## src/rtl/nco_sweep_ctrl_if.sv

```systemverilog
// Control/NCO-side bundle for nco_sweep_ctrl: sweep configuration and
// start/stop on one side, NCO phase-increment, clock-enable and reset on the other.
interface nco_sweep_ctrl_if #(
    parameter int PHI_W = 32,
    parameter int CNT_W = 16
);
    logic             start;
    logic             stop;
    logic [PHI_W-1:0] cfg_phi_start;
    logic [PHI_W-1:0] cfg_phi_step;
    logic [CNT_W-1:0] cfg_num_steps;
    logic [CNT_W-1:0] cfg_dwell;
    logic             nco_out_valid;
    logic [PHI_W-1:0] nco_phi_inc;
    logic             nco_clken;
    logic             nco_reset_n;
    logic             sample_valid;
    logic             sample_last;
    logic [CNT_W-1:0] step_idx;
    logic             busy;
    logic             done;

    modport master (
        output start, stop, cfg_phi_start, cfg_phi_step, cfg_num_steps, cfg_dwell,
        output nco_out_valid,
        input  nco_phi_inc, nco_clken, nco_reset_n, sample_valid, sample_last,
        input  step_idx, busy, done
    );

    modport slave (
        input  start, stop, cfg_phi_start, cfg_phi_step, cfg_num_steps, cfg_dwell,
        input  nco_out_valid,
        output nco_phi_inc, nco_clken, nco_reset_n, sample_valid, sample_last,
        output step_idx, busy, done
    );
endinterface

```

## src/rtl/nco_sweep_ctrl.sv

```systemverilog
// Stepped-frequency sweep sequencer for the NCO (reset, settle, dwell per step).
// Define NCO_SWEEP_LOOP_EN to make the sweep repeat from phi_start until stop.
module nco_sweep_ctrl #(
    parameter int PHI_W      = 32,
    parameter int CNT_W      = 16,
    parameter int RST_CYC    = 8,
    parameter int SETTLE_CYC = 6
) (
    input  logic            clk,
    input  logic            reset,
    nco_sweep_ctrl_if.slave bus
);

    typedef enum logic [2:0] {
        S_IDLE   = 3'd0,
        S_RST    = 3'd1,
        S_SETTLE = 3'd2,
        S_DWELL  = 3'd3,
        S_NEXT   = 3'd4,
        S_DONE   = 3'd5
    } state_t;

    state_t           r_state;
    logic [PHI_W-1:0] r_phi_inc;
    logic [PHI_W-1:0] r_phi_start;
    logic [PHI_W-1:0] r_phi_step;
    logic [CNT_W-1:0] r_last_idx;
    logic [CNT_W-1:0] r_dwell_last;
    logic [CNT_W-1:0] r_step_idx;
    logic [CNT_W-1:0] r_cnt;
    logic             r_clken;
    logic             r_reset_n;
    logic             r_busy;
    logic             r_done;

    logic             w_sample_valid;
    logic             w_sample_last;
    logic             w_start_ok;

    // Samples are qualified combinationally so they line up with the NCO data word.
    assign w_sample_valid = (r_state == S_DWELL) && bus.nco_out_valid;
    assign w_sample_last  = w_sample_valid && (r_cnt == r_dwell_last);
    assign w_start_ok     = bus.start && !bus.stop;

    assign bus.nco_phi_inc  = r_phi_inc;
    assign bus.nco_clken    = r_clken;
    assign bus.nco_reset_n  = r_reset_n;
    assign bus.sample_valid = w_sample_valid;
    assign bus.sample_last  = w_sample_last;
    assign bus.step_idx     = r_step_idx;
    assign bus.busy         = r_busy;
    assign bus.done         = r_done;

    // Sweep sequencer state machine with registered NCO controls and status.
    always_ff @(posedge clk) begin
        if (reset) begin
            r_state      <= S_IDLE;
            r_phi_inc    <= {PHI_W{1'b0}};
            r_phi_start  <= {PHI_W{1'b0}};
            r_phi_step   <= {PHI_W{1'b0}};
            r_last_idx   <= {CNT_W{1'b0}};
            r_dwell_last <= {CNT_W{1'b0}};
            r_step_idx   <= {CNT_W{1'b0}};
            r_cnt        <= {CNT_W{1'b0}};
            r_clken      <= 1'b0;
            r_reset_n    <= 1'b1;
            r_busy       <= 1'b0;
            r_done       <= 1'b0;
        end else if (bus.stop && (r_state != S_IDLE)) begin
            // Abort: phi_inc is left as-is so software can read where it stopped.
            r_state   <= S_IDLE;
            r_cnt     <= {CNT_W{1'b0}};
            r_clken   <= 1'b0;
            r_reset_n <= 1'b1;
            r_busy    <= 1'b0;
            r_done    <= 1'b0;
        end else begin
            r_done <= 1'b0;
            case (r_state)
                S_IDLE: begin
                    if (w_start_ok) begin
                        r_phi_start  <= bus.cfg_phi_start;
                        r_phi_step   <= bus.cfg_phi_step;
                        r_last_idx   <= bus.cfg_num_steps - CNT_W'(1);
                        r_dwell_last <= (bus.cfg_dwell == {CNT_W{1'b0}}) ?
                                        {CNT_W{1'b0}} : (bus.cfg_dwell - CNT_W'(1));
                        r_step_idx   <= {CNT_W{1'b0}};
                        r_cnt        <= {CNT_W{1'b0}};
                        r_busy       <= 1'b1;
                        if (bus.cfg_num_steps == {CNT_W{1'b0}}) begin
                            r_state <= S_DONE;
                            r_done  <= 1'b1;
                        end else begin
                            r_phi_inc <= bus.cfg_phi_start;
                            r_reset_n <= 1'b0;
                            r_clken   <= 1'b1;
                            r_state   <= S_RST;
                        end
                    end
                end
                S_RST: begin
                    if (r_cnt == CNT_W'(RST_CYC - 1)) begin
                        r_cnt     <= {CNT_W{1'b0}};
                        r_reset_n <= 1'b1;
                        r_state   <= S_SETTLE;
                    end else begin
                        r_cnt <= r_cnt + CNT_W'(1);
                    end
                end
                S_SETTLE: begin
                    // Only cycles the NCO actually advanced count toward its latency.
                    if (bus.nco_out_valid) begin
                        if (r_cnt == CNT_W'(SETTLE_CYC - 1)) begin
                            r_cnt   <= {CNT_W{1'b0}};
                            r_state <= S_DWELL;
                        end else begin
                            r_cnt <= r_cnt + CNT_W'(1);
                        end
                    end
                end
                S_DWELL: begin
                    if (w_sample_last) begin
                        r_cnt   <= {CNT_W{1'b0}};
                        r_state <= S_NEXT;
                    end else if (w_sample_valid) begin
                        r_cnt <= r_cnt + CNT_W'(1);
                    end
                end
                S_NEXT: begin
                    if (r_step_idx == r_last_idx) begin
`ifdef NCO_SWEEP_LOOP_EN
                        r_phi_inc  <= r_phi_start;
                        r_step_idx <= {CNT_W{1'b0}};
                        r_done     <= 1'b1;
                        r_state    <= S_SETTLE;
`else
                        r_clken <= 1'b0;
                        r_done  <= 1'b1;
                        r_state <= S_DONE;
`endif
                    end else begin
                        r_phi_inc  <= r_phi_inc + r_phi_step;
                        r_step_idx <= r_step_idx + CNT_W'(1);
                        r_state    <= S_SETTLE;
                    end
                end
                S_DONE: begin
                    r_busy  <= 1'b0;
                    r_clken <= 1'b0;
                    r_state <= S_IDLE;
                end
                default: begin
                    r_state   <= S_IDLE;
                    r_clken   <= 1'b0;
                    r_reset_n <= 1'b1;
                    r_busy    <= 1'b0;
                end
            endcase
        end
    end

endmodule
```

## src/flat_wrapper.sv

```systemverilog
// flat-port wrapper written by rule: the top's interface ports become plain ports
module nco_sweep_ctrl_flat 
#(
    parameter int PHI_W      = 32,
    parameter int CNT_W      = 16,
    parameter int RST_CYC    = 8,
    parameter int SETTLE_CYC = 6
)
  (clk, reset, bus_start, bus_stop, bus_cfg_phi_start, bus_cfg_phi_step, bus_cfg_num_steps, bus_cfg_dwell, bus_nco_out_valid, bus_nco_phi_inc, bus_nco_clken, bus_nco_reset_n, bus_sample_valid, bus_sample_last, bus_step_idx, bus_busy, bus_done);
  nco_sweep_ctrl_if #(.PHI_W(PHI_W), .CNT_W(CNT_W)) bus_i ();
  input  logic clk;
  input  logic reset;
  input wire logic [$bits(bus_i.start)-1:0] bus_start;
  input wire logic [$bits(bus_i.stop)-1:0] bus_stop;
  input wire logic [$bits(bus_i.cfg_phi_start)-1:0] bus_cfg_phi_start;
  input wire logic [$bits(bus_i.cfg_phi_step)-1:0] bus_cfg_phi_step;
  input wire logic [$bits(bus_i.cfg_num_steps)-1:0] bus_cfg_num_steps;
  input wire logic [$bits(bus_i.cfg_dwell)-1:0] bus_cfg_dwell;
  input wire logic [$bits(bus_i.nco_out_valid)-1:0] bus_nco_out_valid;
  output wire logic [$bits(bus_i.nco_phi_inc)-1:0] bus_nco_phi_inc;
  output wire logic [$bits(bus_i.nco_clken)-1:0] bus_nco_clken;
  output wire logic [$bits(bus_i.nco_reset_n)-1:0] bus_nco_reset_n;
  output wire logic [$bits(bus_i.sample_valid)-1:0] bus_sample_valid;
  output wire logic [$bits(bus_i.sample_last)-1:0] bus_sample_last;
  output wire logic [$bits(bus_i.step_idx)-1:0] bus_step_idx;
  output wire logic [$bits(bus_i.busy)-1:0] bus_busy;
  output wire logic [$bits(bus_i.done)-1:0] bus_done;
  assign bus_i.start = bus_start;
  assign bus_i.stop = bus_stop;
  assign bus_i.cfg_phi_start = bus_cfg_phi_start;
  assign bus_i.cfg_phi_step = bus_cfg_phi_step;
  assign bus_i.cfg_num_steps = bus_cfg_num_steps;
  assign bus_i.cfg_dwell = bus_cfg_dwell;
  assign bus_i.nco_out_valid = bus_nco_out_valid;
  assign bus_nco_phi_inc = bus_i.nco_phi_inc;
  assign bus_nco_clken = bus_i.nco_clken;
  assign bus_nco_reset_n = bus_i.nco_reset_n;
  assign bus_sample_valid = bus_i.sample_valid;
  assign bus_sample_last = bus_i.sample_last;
  assign bus_step_idx = bus_i.step_idx;
  assign bus_busy = bus_i.busy;
  assign bus_done = bus_i.done;
  nco_sweep_ctrl #(.PHI_W(PHI_W), .CNT_W(CNT_W), .RST_CYC(RST_CYC), .SETTLE_CYC(SETTLE_CYC)) u_core (.clk(clk), .reset(reset), .bus(bus_i));
endmodule
```

## config.mk

```make
export PLATFORM = ihp-sg13g2
export DESIGN_NAME = nco_sweep_ctrl_flat
export DESIGN_NICKNAME = d
export VERILOG_FILES = /design/src/rtl/nco_sweep_ctrl_if.sv /design/src/rtl/nco_sweep_ctrl.sv /design/src/flat_wrapper.sv
export SDC_FILE = /design/constraint.sdc
export NUM_CORES = 1
export LEC_CHECK = 0
export ABC_AREA = 1
export BUFFER_PORTS_ARGS = -buffer_cell sg13g2_buf_2
export CELL_PAD_IN_SITES_DETAIL_PLACEMENT = 1
export CELL_PAD_IN_SITES_GLOBAL_PLACEMENT = 2
export CORE_ASPECT_RATIO = 2
export CORE_MARGIN = 20
export CORE_UTILIZATION = 38
export CTS_CLUSTER_SIZE = 4
export DETAILED_ROUTE_END_ITERATION = 7
export GPL_TIMING_DRIVEN = 0
export MAX_ROUTING_LAYER = Metal4
export PLACE_DENSITY = 0.88
export SLEW_MARGIN = 20
export SYNTH_ARGS = -nofsm -noshare
export SYNTH_HDL_FRONTEND = slang
export SYNTH_SLANG_ARGS = --single-unit
```

## constraint.sdc

```tcl
create_clock -name clk -period 5.6 [get_ports clk]
set_clock_uncertainty 0.05 [all_clocks]
set_input_delay 0.56 -clock clk [delete_from_list [all_inputs] [get_ports clk]]
set_output_delay 0.56 -clock clk [all_outputs]
set_load 0.1 [all_outputs]
```

==> qor.txt, run 1 <==
outcome - finished, violations left
failing checks - max-fanout violations
DR pass1 iterations - 4
Die W - 179.8 um
Clock Latency Late Sink - 0.38 ns
DP HPWL - 34.53 mm
Synth Warn # - 1
most frequent cells in the layout - buf_2, nand2_1, a21oi_1
final setup fails - 0
residual DRC count - 0
CTS Buffer Depth - 3
CP endpoint kind - flop
clock sinks - 135
vias in the first global route - 8405
CP Launch Type - input port
first-pass GRT wire length - 61.52 mm
Well Taps - 0
commonest non-fill, non-tap cell in the layout - buf_2
grt total ovfl - 0
Max IR drop VDD - 0.004687 V
Via density - 5.519
CTS tree - done
Worst slew margin - 86.82%
IO Count - 155
die height - 319.5 um
Root Driver - buf_8
Synth Area per Inst - 13.69 um2
H-tree depth - 5
CP Max Fanout - 8
WP data required - 5.79 ns
P&R area growth vs syn - 28.30%
Min-Delay Path Class - flop to flop
CTS clock-pin slew for the worst setup and hold paths - 0.03 ns
final net count - 1564
antenna fix cells - 0
Worst Hold Depth - 2
row count - 73
Starting Density - 38.64%
Seq/Total Area, Yosys - 44.56%
setup bufs post-CTS - 0
Netlist cell types - 32
share of the clock period used by the worst path - 62.10%
Fin Setup TNS - 0 ns
sequence of cells on the critical path - buf_2 > nor2_1 > nand2b_2 > nor3_1 > nand2b_1 > nor2_2 > nand2b_2 > nor3_1 > nand2b_1 > nor2_2 > inv_1 > nor3_1 > nand2b_1 > nor3_1 > nor2_1 > buf_4 > buf_1 > inv_2 > buf_8 > buf_1 > buf_4 > buf_1 > nand2_1 > a21oi_1
antenna viol nets, final - 0
most frequent CP cell - nor3_1
ratio of cells with drive above 1 in the final layout - 16.89%
via count - 8102
R2R cell count - 26
initial antenna violation count - 1
# resized after CTS - 0
TritonCTS Buffers - 49
gr usage total - 13.47%
initial DRC count - 424
P_leak - 1167 nW
per-cell routed wire length - 28.23 um
power per cell area - 228.8 nW/um2
largest net degree at the start of global routing - 17
Arr. time, crit path - 3.66 ns
max-fanout violation count - 1
Core ar. - 38410 um2
fin. max-slew vios - 0
slowest cell delay on critical path - 0.21 ns
Synth Instances - 1084
Fin. Hold Viols - 0
RSZ-0062 raised after global routing - false
Worst Setup Path Type - input port to flop
placed cell area - 17500 um2
port bufs - 153
Die Footprint - 57430 um2
maximum clock rate - 287.6 MHz
fin crit period - 3.478 ns
max cap viols - 0
GPL Wtd Cong - 0.6819
Mapped Area - 14840 um2
routed wire length - 41.44 mm
register bit total from synthesis - 135
Final Cell Area - 19040 um2
slew at the pin with the worst max-slew slack - 0.3305 ns
Worst path slowest cell - nor3_1
cts hold-fix bufs - 0
[per-stage QoR]
step	cells	utilization, %	power, mW	worst slack [ns]	hold WS [ns]
after floorplan	1218	-	2.687	2.757	0.2245
after global placement	1371	44.79	3.058	2.384	0.2364
after detailed placement	1412	45.56	3.147	1.743	0.2453
after CTS	1468	49.58	4.377	2.126	0.2549
after global routing	1468	49.58	4.568	1.798	0.2674
final	1468	49.58	4.357	2.122	0.2503
[final timing paths]
check,slack (ns),startpoint,end
worst max-delay path,2.12,bus_cfg_num_steps[0],u_core.bus.nco_phi_inc[31]
worst min-delay path,0.25,u_core.r_phi_step[1],u_core.r_phi_step[1]
worst max register to register,2.64,u_core.bus.nco_phi_inc[0],u_core.bus.nco_phi_inc[21]
worst min register to register,0.25,u_core.r_phi_step[1],u_core.r_phi_step[1]
[cells in the mapped netlist]
| library cell | number | area share, % |
|---|---|---|
| and2_1 | 3 | 0.18 |
| dfrbpq_1 | 135 | 45 |
| nand4_1 | 11 | 0.81 |
| nor2_1 | 117 | 5.7 |
| inv_2 | 4 | 0.20 |
| nor2b_2 | 1 | 0.086 |
| nand2b_2 | 4 | 0.39 |
| a221oi_1 | 6 | 0.59 |
| nor3_1 | 46 | 2.8 |
| and3_1 | 1 | 0.086 |
| nand3b_1 | 2 | 0.17 |
| nor2b_1 | 26 | 1.6 |
| nand2_2 | 22 | 1.6 |
| nor2_2 | 3 | 0.22 |
| buf_8 | 1 | 0.16 |
| inv_1 | 128 | 4.7 |
| xnor2_1 | 34 | 3.3 |
| nor4_1 | 9 | 0.66 |
| a21oi_2 | 3 | 0.29 |
| a22oi_1 | 11 | 0.80 |
| xor2_1 | 28 | 2.7 |
| nand2b_1 | 23 | 1.4 |
| buf_1 | 34 | 1.7 |
| nand2_1 | 137 | 6.7 |
| a21o_1 | 15 | 1.3 |
| nand3_1 | 26 | 1.6 |
| nor3_2 | 1 | 0.11 |
| tiehi | 1 | 0.049 |
| buf_2 | 4 | 0.24 |
| o21ai_1 | 109 | 6.7 |
| buf_4 | 3 | 0.29 |
| a21oi_1 | 136 | 8.3 |
[sequential cells by signal, indices dropped and copies added, names as in the netlist]
register	flops
u_core.bus.nco_reset_n	1
u_core.r_cnt	16
u_core.bus.busy	1
u_core.r_dwell_last	16
u_core.r_last_idx	16
u_core.bus.done	1
u_core.bus.nco_clken	1
u_core.r_phi_step	32
u_core.r_state	3
u_core.bus.step_idx	16
u_core.bus.nco_phi_inc	32
[per-layer routing]
layer,vias to the layer above,wire length [um],GRT usage (%),share of wire (%)
Metal1,4309,-,-,-
Metal2,3641,25340,27.94,61
Metal3,152,15060,12.67,36
Metal4,0,1038,0,2.5
Metal5,-,0,-,0
[where the power goes]
part / total, mW / internal [mW] / switching, mW
registers: 1.69 / 1.58 / 0.111
clock network: 1.22 / 0.850 / 0.367
logic: 1.45 / 0.432 / 1.02
total: 4.36 / 2.86 / 1.50
[worst max-delay path: cells and delay by family]
family          cells  cell delay (ns)
compound gates      1             0.09
simple gates       14             1.84
buf+inv             9             1.15
[cell families (layout without fill, tap and decap cells)]
kind of cell    after synthesis  after routing  synth area share [%]
flops                       135            135                 44.56
other cells                   1            135               0.04890
compound gates              280            280                 17.94
buf+inv                     174            424                 7.249
simple gates                432            432                 24.14
xor+xnor                     62             62                 6.063
[cell type report]
type | count | area, um2
plain buffers | 42 | 350.2
repair buffers | 194 | 1686
clock inverters | 7 | 38.10
flip-flops and latches | 135 | 6613
tie cells | 135 | 979.8
multi-input cells | 774 | 7147
inverters | 132 | 725.8
fillers | 2812 | 19370
clock buffers | 49 | 1504
No activity file was read; power rests on OpenSTA's default activity.
==> run 2, diff against run 1 <==
--- a/config.mk
+++ b/config.mk
@@ -11,12 +11,12 @@
 export CELL_PAD_IN_SITES_GLOBAL_PLACEMENT = 2
 export CORE_ASPECT_RATIO = 2
 export CORE_MARGIN = 20
-export CORE_UTILIZATION = 38
+export CORE_UTILIZATION = 36
 export CTS_CLUSTER_SIZE = 4
 export DETAILED_ROUTE_END_ITERATION = 7
 export GPL_TIMING_DRIVEN = 0
 export MAX_ROUTING_LAYER = Metal4
-export PLACE_DENSITY = 0.88
+export PLACE_DENSITY = 0.84
 export SLEW_MARGIN = 20
 export SYNTH_ARGS = -nofsm -noshare
 export SYNTH_HDL_FRONTEND = slang
==> constraint.sdc (replaced) <==
create_clock -name clk -period 3.6 [get_ports clk]
set_clock_uncertainty 0.05 [all_clocks]
set_input_delay 0.36 -clock clk [delete_from_list [all_inputs] [get_ports clk]]
set_output_delay 0.36 -clock clk [all_outputs]
set_load 0.1 [all_outputs]
==> run 2 against run 1 <==
Against the previous run:
- the flow still finishes with violations (max-fanout violations)
- worst hold slack got worse by 0.056 ns
- core utilization fell by 0.81 points
- count of clock-buffer cells in the layout did not move
- combinational power rose by 58%
- critical path type unchanged
==> qor.txt, run 2 (same netlist as run 1, synthesis figures left out) <==
outcome - finished, violations left
failing checks - max-fanout violations
clock sinks - 135
ratio of cells with drive above 1 in the final layout - 17.03%
# resized after CTS - 0
Worst Hold Depth - 2
H-tree depth - 5
DP HPWL - 35.54 mm
Place WS - -0.1284 ns
Switching Share - 32.70%
CTS Buffer Depth - 3
fin worst setup slack - 0.3671 ns
Worst Setup Path Type - input port to flop
most frequent cells in the layout - buf_2, nand2_1, a21oi_1
Fin Setup TNS - 0 ns
sequence of cells on the critical path - buf_2 > nor2_1 > nand2b_2 > nor3_1 > nand2b_1 > nor2_2 > nand2b_2 > nor3_1 > nand2b_1 > nor2_2 > inv_1 > nor3_2 > nand2b_1 > nor3_2 > nor2_1 > buf_4 > buf_1 > inv_2 > buf_8 > buf_1 > buf_4 > buf_1 > nand2_1 > a21oi_1
FILL cells - 2936
Max IR drop VDD - 0.004054 V
CP endpoint kind - flop
Metal4 Wirelength - 996 um
CTS tree - done
Min-Delay Path Class - input port to flop
per-cell routed wire length - 29.20 um
R2R Path Start - u_core.bus.nco_phi_inc[0]
Starting Density - 36.60%
Pint - 5.101 mW
antenna viol nets, final - 0
final net count - 1564
largest net degree at the start of global routing - 17
Well Taps - 0
grt total ovfl - 0
R2R cell count - 26
WHS Endpoint - u_core.r_last_idx[0]
Arr. time, crit path - 3.34 ns
fin. max-slew vios - 0
gr usage total - 13.43%
P_leak - 1273 nW
fin crit period - 3.233 ns
gate family responsible for the most delay along the worst path - simple AND/OR/NAND/NOR gates
max-fanout violation count - 1
CP Max Fanout - 8
Clk network pwr share - 35.2%
sw power - 2.479 mW
residual DRC count - 0
Die W - 183.6 um
Flop pwr share - 34.6%
share of the clock period used by the worst path - 89.80%
Max Used Layer - Metal4
critical path depth in cells - 24
FF-to-FF setup slack - 0.65 ns
TritonCTS Buffers - 49
slowest cell delay on critical path - 0.21 ns
P&R area growth vs syn - 33.24%
DR pass1 iterations - 4
WL Metal2 - 26.44 mm
R2R Path End - u_core.bus.nco_phi_inc[21]
slew at the pin with the worst max-slew slack - 0.3578 ns
RSZ-0062 raised after global routing - false
die height - 327.2 um
Worst slew margin - 85.73%
fin cells - 1468
placed insts - 1412
max cap viols - 0
antenna fix cells - 0
WP data required - 3.71 ns
setup bufs post-CTS - 0
power per cell area - 383.3 nW/um2
maximum clock rate - 309.3 MHz
first-pass GRT wire length - 63.66 mm
vias in the first global route - 8379
CP Launch Type - input port
WP buf/inv - 9
GPL Wtd Cong - 0.6497
Final Util - 48.77%
Via density - 5.539
routed wire length - 42.87 mm
commonest non-fill, non-tap cell in the layout - buf_2
cts hold-fix bufs - 0
Die Footprint - 60060 um2
wire length on Metal3 - 15.43 mm
initial DRC count - 353
Root Driver - buf_16
port bufs - 153
row count - 75
hold path start - bus_cfg_num_steps[0]
Comb power frac - 30.2%
CTS clock-pin slew for the worst setup and hold paths - 0.02 ns
via count - 8131
Fin. Hold Viols - 0
Core ar. - 40550 um2
final setup fails - 0
IO Count - 155
initial antenna violation count - 0
Worst path slowest cell - buf_1
Clock Latency Late Sink - 0.29 ns
[run 2: area by class of cell]
type / instances / area, um2 / area share [%]
buffer: 42 / 350.2 / 1.771
multi-input combinational: 774 / 7161 / 36.21
timing repair buffer: 194 / 1686 / 8.523
clock inverter: 7 / 38.10 / 0.1927
tie: 135 / 979.8 / 4.954
sequential: 135 / 6613 / 33.44
clock buffer: 49 / 2223 / 11.24
inverter: 132 / 725.8 / 3.670
[run 2: worst max path at each step]
stage	startpoint	end
floorplan	u_core.r_cnt[15]	u_core.r_state[2]
global placement	bus_cfg_num_steps[1]	u_core.bus.nco_phi_inc[22]
detailed placement	bus_cfg_num_steps[0]	u_core.bus.nco_phi_inc[24]
CTS	bus_cfg_num_steps[0]	u_core.bus.nco_phi_inc[31]
global route	bus_cfg_num_steps[0]	u_core.bus.nco_phi_inc[28]
finish	bus_cfg_num_steps[0]	u_core.bus.nco_phi_inc[24]
[run 2: layer usage]
layer / GRT usage (%) / up-vias
Metal5: - / -
Metal4: 0.1926 / 0
Metal3: 12.32 / 93
Metal2: 28.09 / 3725
Metal1: - / 4313
[run 2: per-stage QoR]
stage	hold slack (ns)	area, um2	power [mW]
after floorplan	0.2245	15820	4.180
final	0.1941	19780	7.581
after detailed placement	0.2413	17500	4.915
after CTS	0.1710	19760	7.602
after global placement	0.2366	17200	4.770
after global routing	0.1804	19780	7.908
[run 2: power by group through the flow]
stage	combinational, mW	sequential, mW	clock (mW)
after floorplan	1.10	3.08	0
after global placement	2.14	2.63	0
after detailed placement	2.27	2.64	0
after CTS	2.29	2.63	2.68
after global routing	2.49	2.66	2.76
final	2.29	2.63	2.67
==> run 3, diff against run 2 <==
--- a/config.mk
+++ b/config.mk
@@ -10,7 +10,7 @@
 export CELL_PAD_IN_SITES_DETAIL_PLACEMENT = 1
 export CELL_PAD_IN_SITES_GLOBAL_PLACEMENT = 2
 export CORE_ASPECT_RATIO = 2
-export CORE_MARGIN = 20
+export CORE_MARGIN = 18
 export CORE_UTILIZATION = 36
 export CTS_CLUSTER_SIZE = 4
 export DETAILED_ROUTE_END_ITERATION = 7
==> constraint.sdc (replaced) <==
create_clock -name clk -period 3.6 [get_ports clk]
set_clock_uncertainty 0.05 [all_clocks]
set_input_delay 0.36 -clock clk [delete_from_list [all_inputs] [get_ports clk]]
set_output_delay 0.36 -clock clk [all_outputs]
set_load 0.005 [all_outputs]
==> run 3 against run 2 <==
Against the previous run:
- the flow still finishes with violations (max-fanout violations)
- count of clock-buffer cells in the layout did not move
- critical path depth unchanged
- fmax shrank 1.5%
- sequential power is essentially flat
- power down 6.9%
- worst setup slack worse by 0.048 ns
- register-to-register slack better by 0.03 ns
- global-route usage rose by 0.18 points
- combinational power down 23%
- cell count is the same
- clock power barely moved
- critical path type unchanged
- largest cell class unchanged
- highest routed layer unchanged
==> qor.txt, run 3 (same netlist as run 1, synthesis figures left out) <==
outcome - finished, violations left
failing checks - max-fanout violations
CP endpoint kind - flop
Metal3 Use GR - 12.74%
port bufs - 153
largest net degree at the start of global routing - 17
CP Launch Type - input port
TritonCTS Buffers - 49
maximum clock rate - 304.8 MHz
max cap viols - 0
Well Taps - 0
antenna fix cells - 0
Die W - 179.6 um
Root Driver - buf_16
sequence of cells on the critical path - buf_2 > nor2_1 > nand2b_2 > nor3_1 > nand2b_1 > nor2_2 > nand2b_2 > nor3_1 > nand2b_1 > nor2_2 > inv_1 > nor3_2 > nand2b_1 > nor3_1 > nor2_1 > buf_4 > buf_1 > inv_2 > buf_8 > buf_1 > buf_4 > buf_1 > nand2_1 > a21oi_1
Starting Density - 36.60%
Worst Setup Path Type - input port to flop
Die Footprint - 58040 um2
GPL Wtd Cong - 0.6579
P&R area growth vs syn - 33.19%
initial DRC count - 377
DR pass1 iterations - 4
initial antenna violation count - 1
P_leak - 1279 nW
DP HPWL - 34.84 mm
slew at the pin with the worst max-slew slack - 0.3449 ns
commonest non-fill, non-tap cell in the layout - buf_2
Fin. Hold Viols - 0
Core ar. - 40550 um2
WP buf/inv - 9
H-tree depth - 5
residual DRC count - 0
share of the clock period used by the worst path - 91.13%
per-cell routed wire length - 28.72 um
CTS clock-pin slew for the worst setup and hold paths - 0.02 ns
via count - 8102
Worst slew margin - 86.24%
Via density - 5.519
grt total ovfl - 0
Arr. time, crit path - 3.39 ns
Overall Power - 7.057 mW
RSZ-0062 raised after global routing - false
final setup fails - 0
CTS tree - done
fin crit period - 3.281 ns
Min-Delay Path Class - input port to flop
slowest cell delay on critical path - 0.22 ns
Fin Setup TNS - 0 ns
max-fanout violation count - 1
clock sinks - 135
Worst path slowest cell - nor3_1
WL Metal2 - 25.54 mm
antenna viol nets, final - 0
gate family responsible for the most delay along the worst path - simple AND/OR/NAND/NOR gates
CP Max Fanout - 8
vias in the first global route - 8503
GRT Max-Usage Layer - Metal2
final net count - 1564
routed wire length - 42.16 mm
die height - 323.2 um
first-pass GRT wire length - 62.63 mm
Max IR drop VDD - 0.005324 V
ratio of cells with drive above 1 in the final layout - 16.96%
wire length on Metal3 - 15.30 mm
IO Count - 155
row count - 75
gr usage total - 13.61%
Hold WS - 0.1992 ns
grt Metal2 use - 27.81%
WP data required - 3.71 ns
power per cell area - 357.0 nW/um2
grt Metal4 use - 0.4918%
fin. max-slew vios - 0
Metal4 Wirelength - 1.312 mm
setup bufs post-CTS - 0
Clock Latency Late Sink - 0.29 ns
most frequent cells in the layout - buf_2, nand2_1, a21oi_1
CTS Buffer Depth - 3
-- run 3: cell count changes in the layout (fill, tap and decap cells not counted) --
cell    delta
nor3_2     -1
nor3_1     +1
-- run 3: through the flow --
stage | utilization [%] | setup WS [ns] | std cells | instance area (um2)
finish | 48.75 | 0.3194 | 1468 | 19770
global route | 48.75 | 0.07401 | 1468 | 19770
CTS | 48.73 | 0.2363 | 1468 | 19760
detailed placement | 43.16 | -0.07506 | 1412 | 17500
global placement | 42.43 | 0.5708 | 1371 | 17200
floorplan | - | 1.207 | 1218 | 15820
-- run 3: path summary, 6_finish.rpt --
kind / start / cells past startpoint / end / slack, ns
setup reg to reg: u_core.bus.nco_phi_inc[0] / 26 / u_core.bus.nco_phi_inc[21] / 0.68
hold / removal: bus_cfg_num_steps[0] / 2 / u_core.r_last_idx[0] / 0.20
hold reg to reg: u_core.r_phi_step[22] / 2 / u_core.r_phi_step[22] / 0.24
setup / recovery: bus_cfg_num_steps[0] / 24 / u_core.bus.nco_phi_inc[25] / 0.32
-- run 3: report_power, final --
part / total [mW] / internal [mW] / switching, mW
registers: 2.63 / 2.45 / 0.171
clock network: 2.66 / 1.97 / 0.690
logic: 1.77 / 0.666 / 1.10
-- run 3: layer usage --
metal / share of wire (%) / up-vias
Metal1: - / 4317
Metal5: 0 / -
Metal3: 36 / 122
Metal2: 61 / 3663
Metal4: 3.1 / 0
-- run 3: what timing repair did --
item / CTS / global route
hold buffers: 0 / 0
resized for setup: 0 / 1
setup endpoints to repair: 0 / 8
-- run 3: final cells by class --
type                            instances  area, um2
Fill cell                            2926      20780
Multi-Input combinational cell        774       7154
Sequential cell                       135       6613
Clock buffer                           49       2223
Timing Repair Buffer                  194       1686
Tie cell                              135      979.8
Inverter                              132      725.8
Buffer                                 42      350.2
Clock inverter                          7      38.10
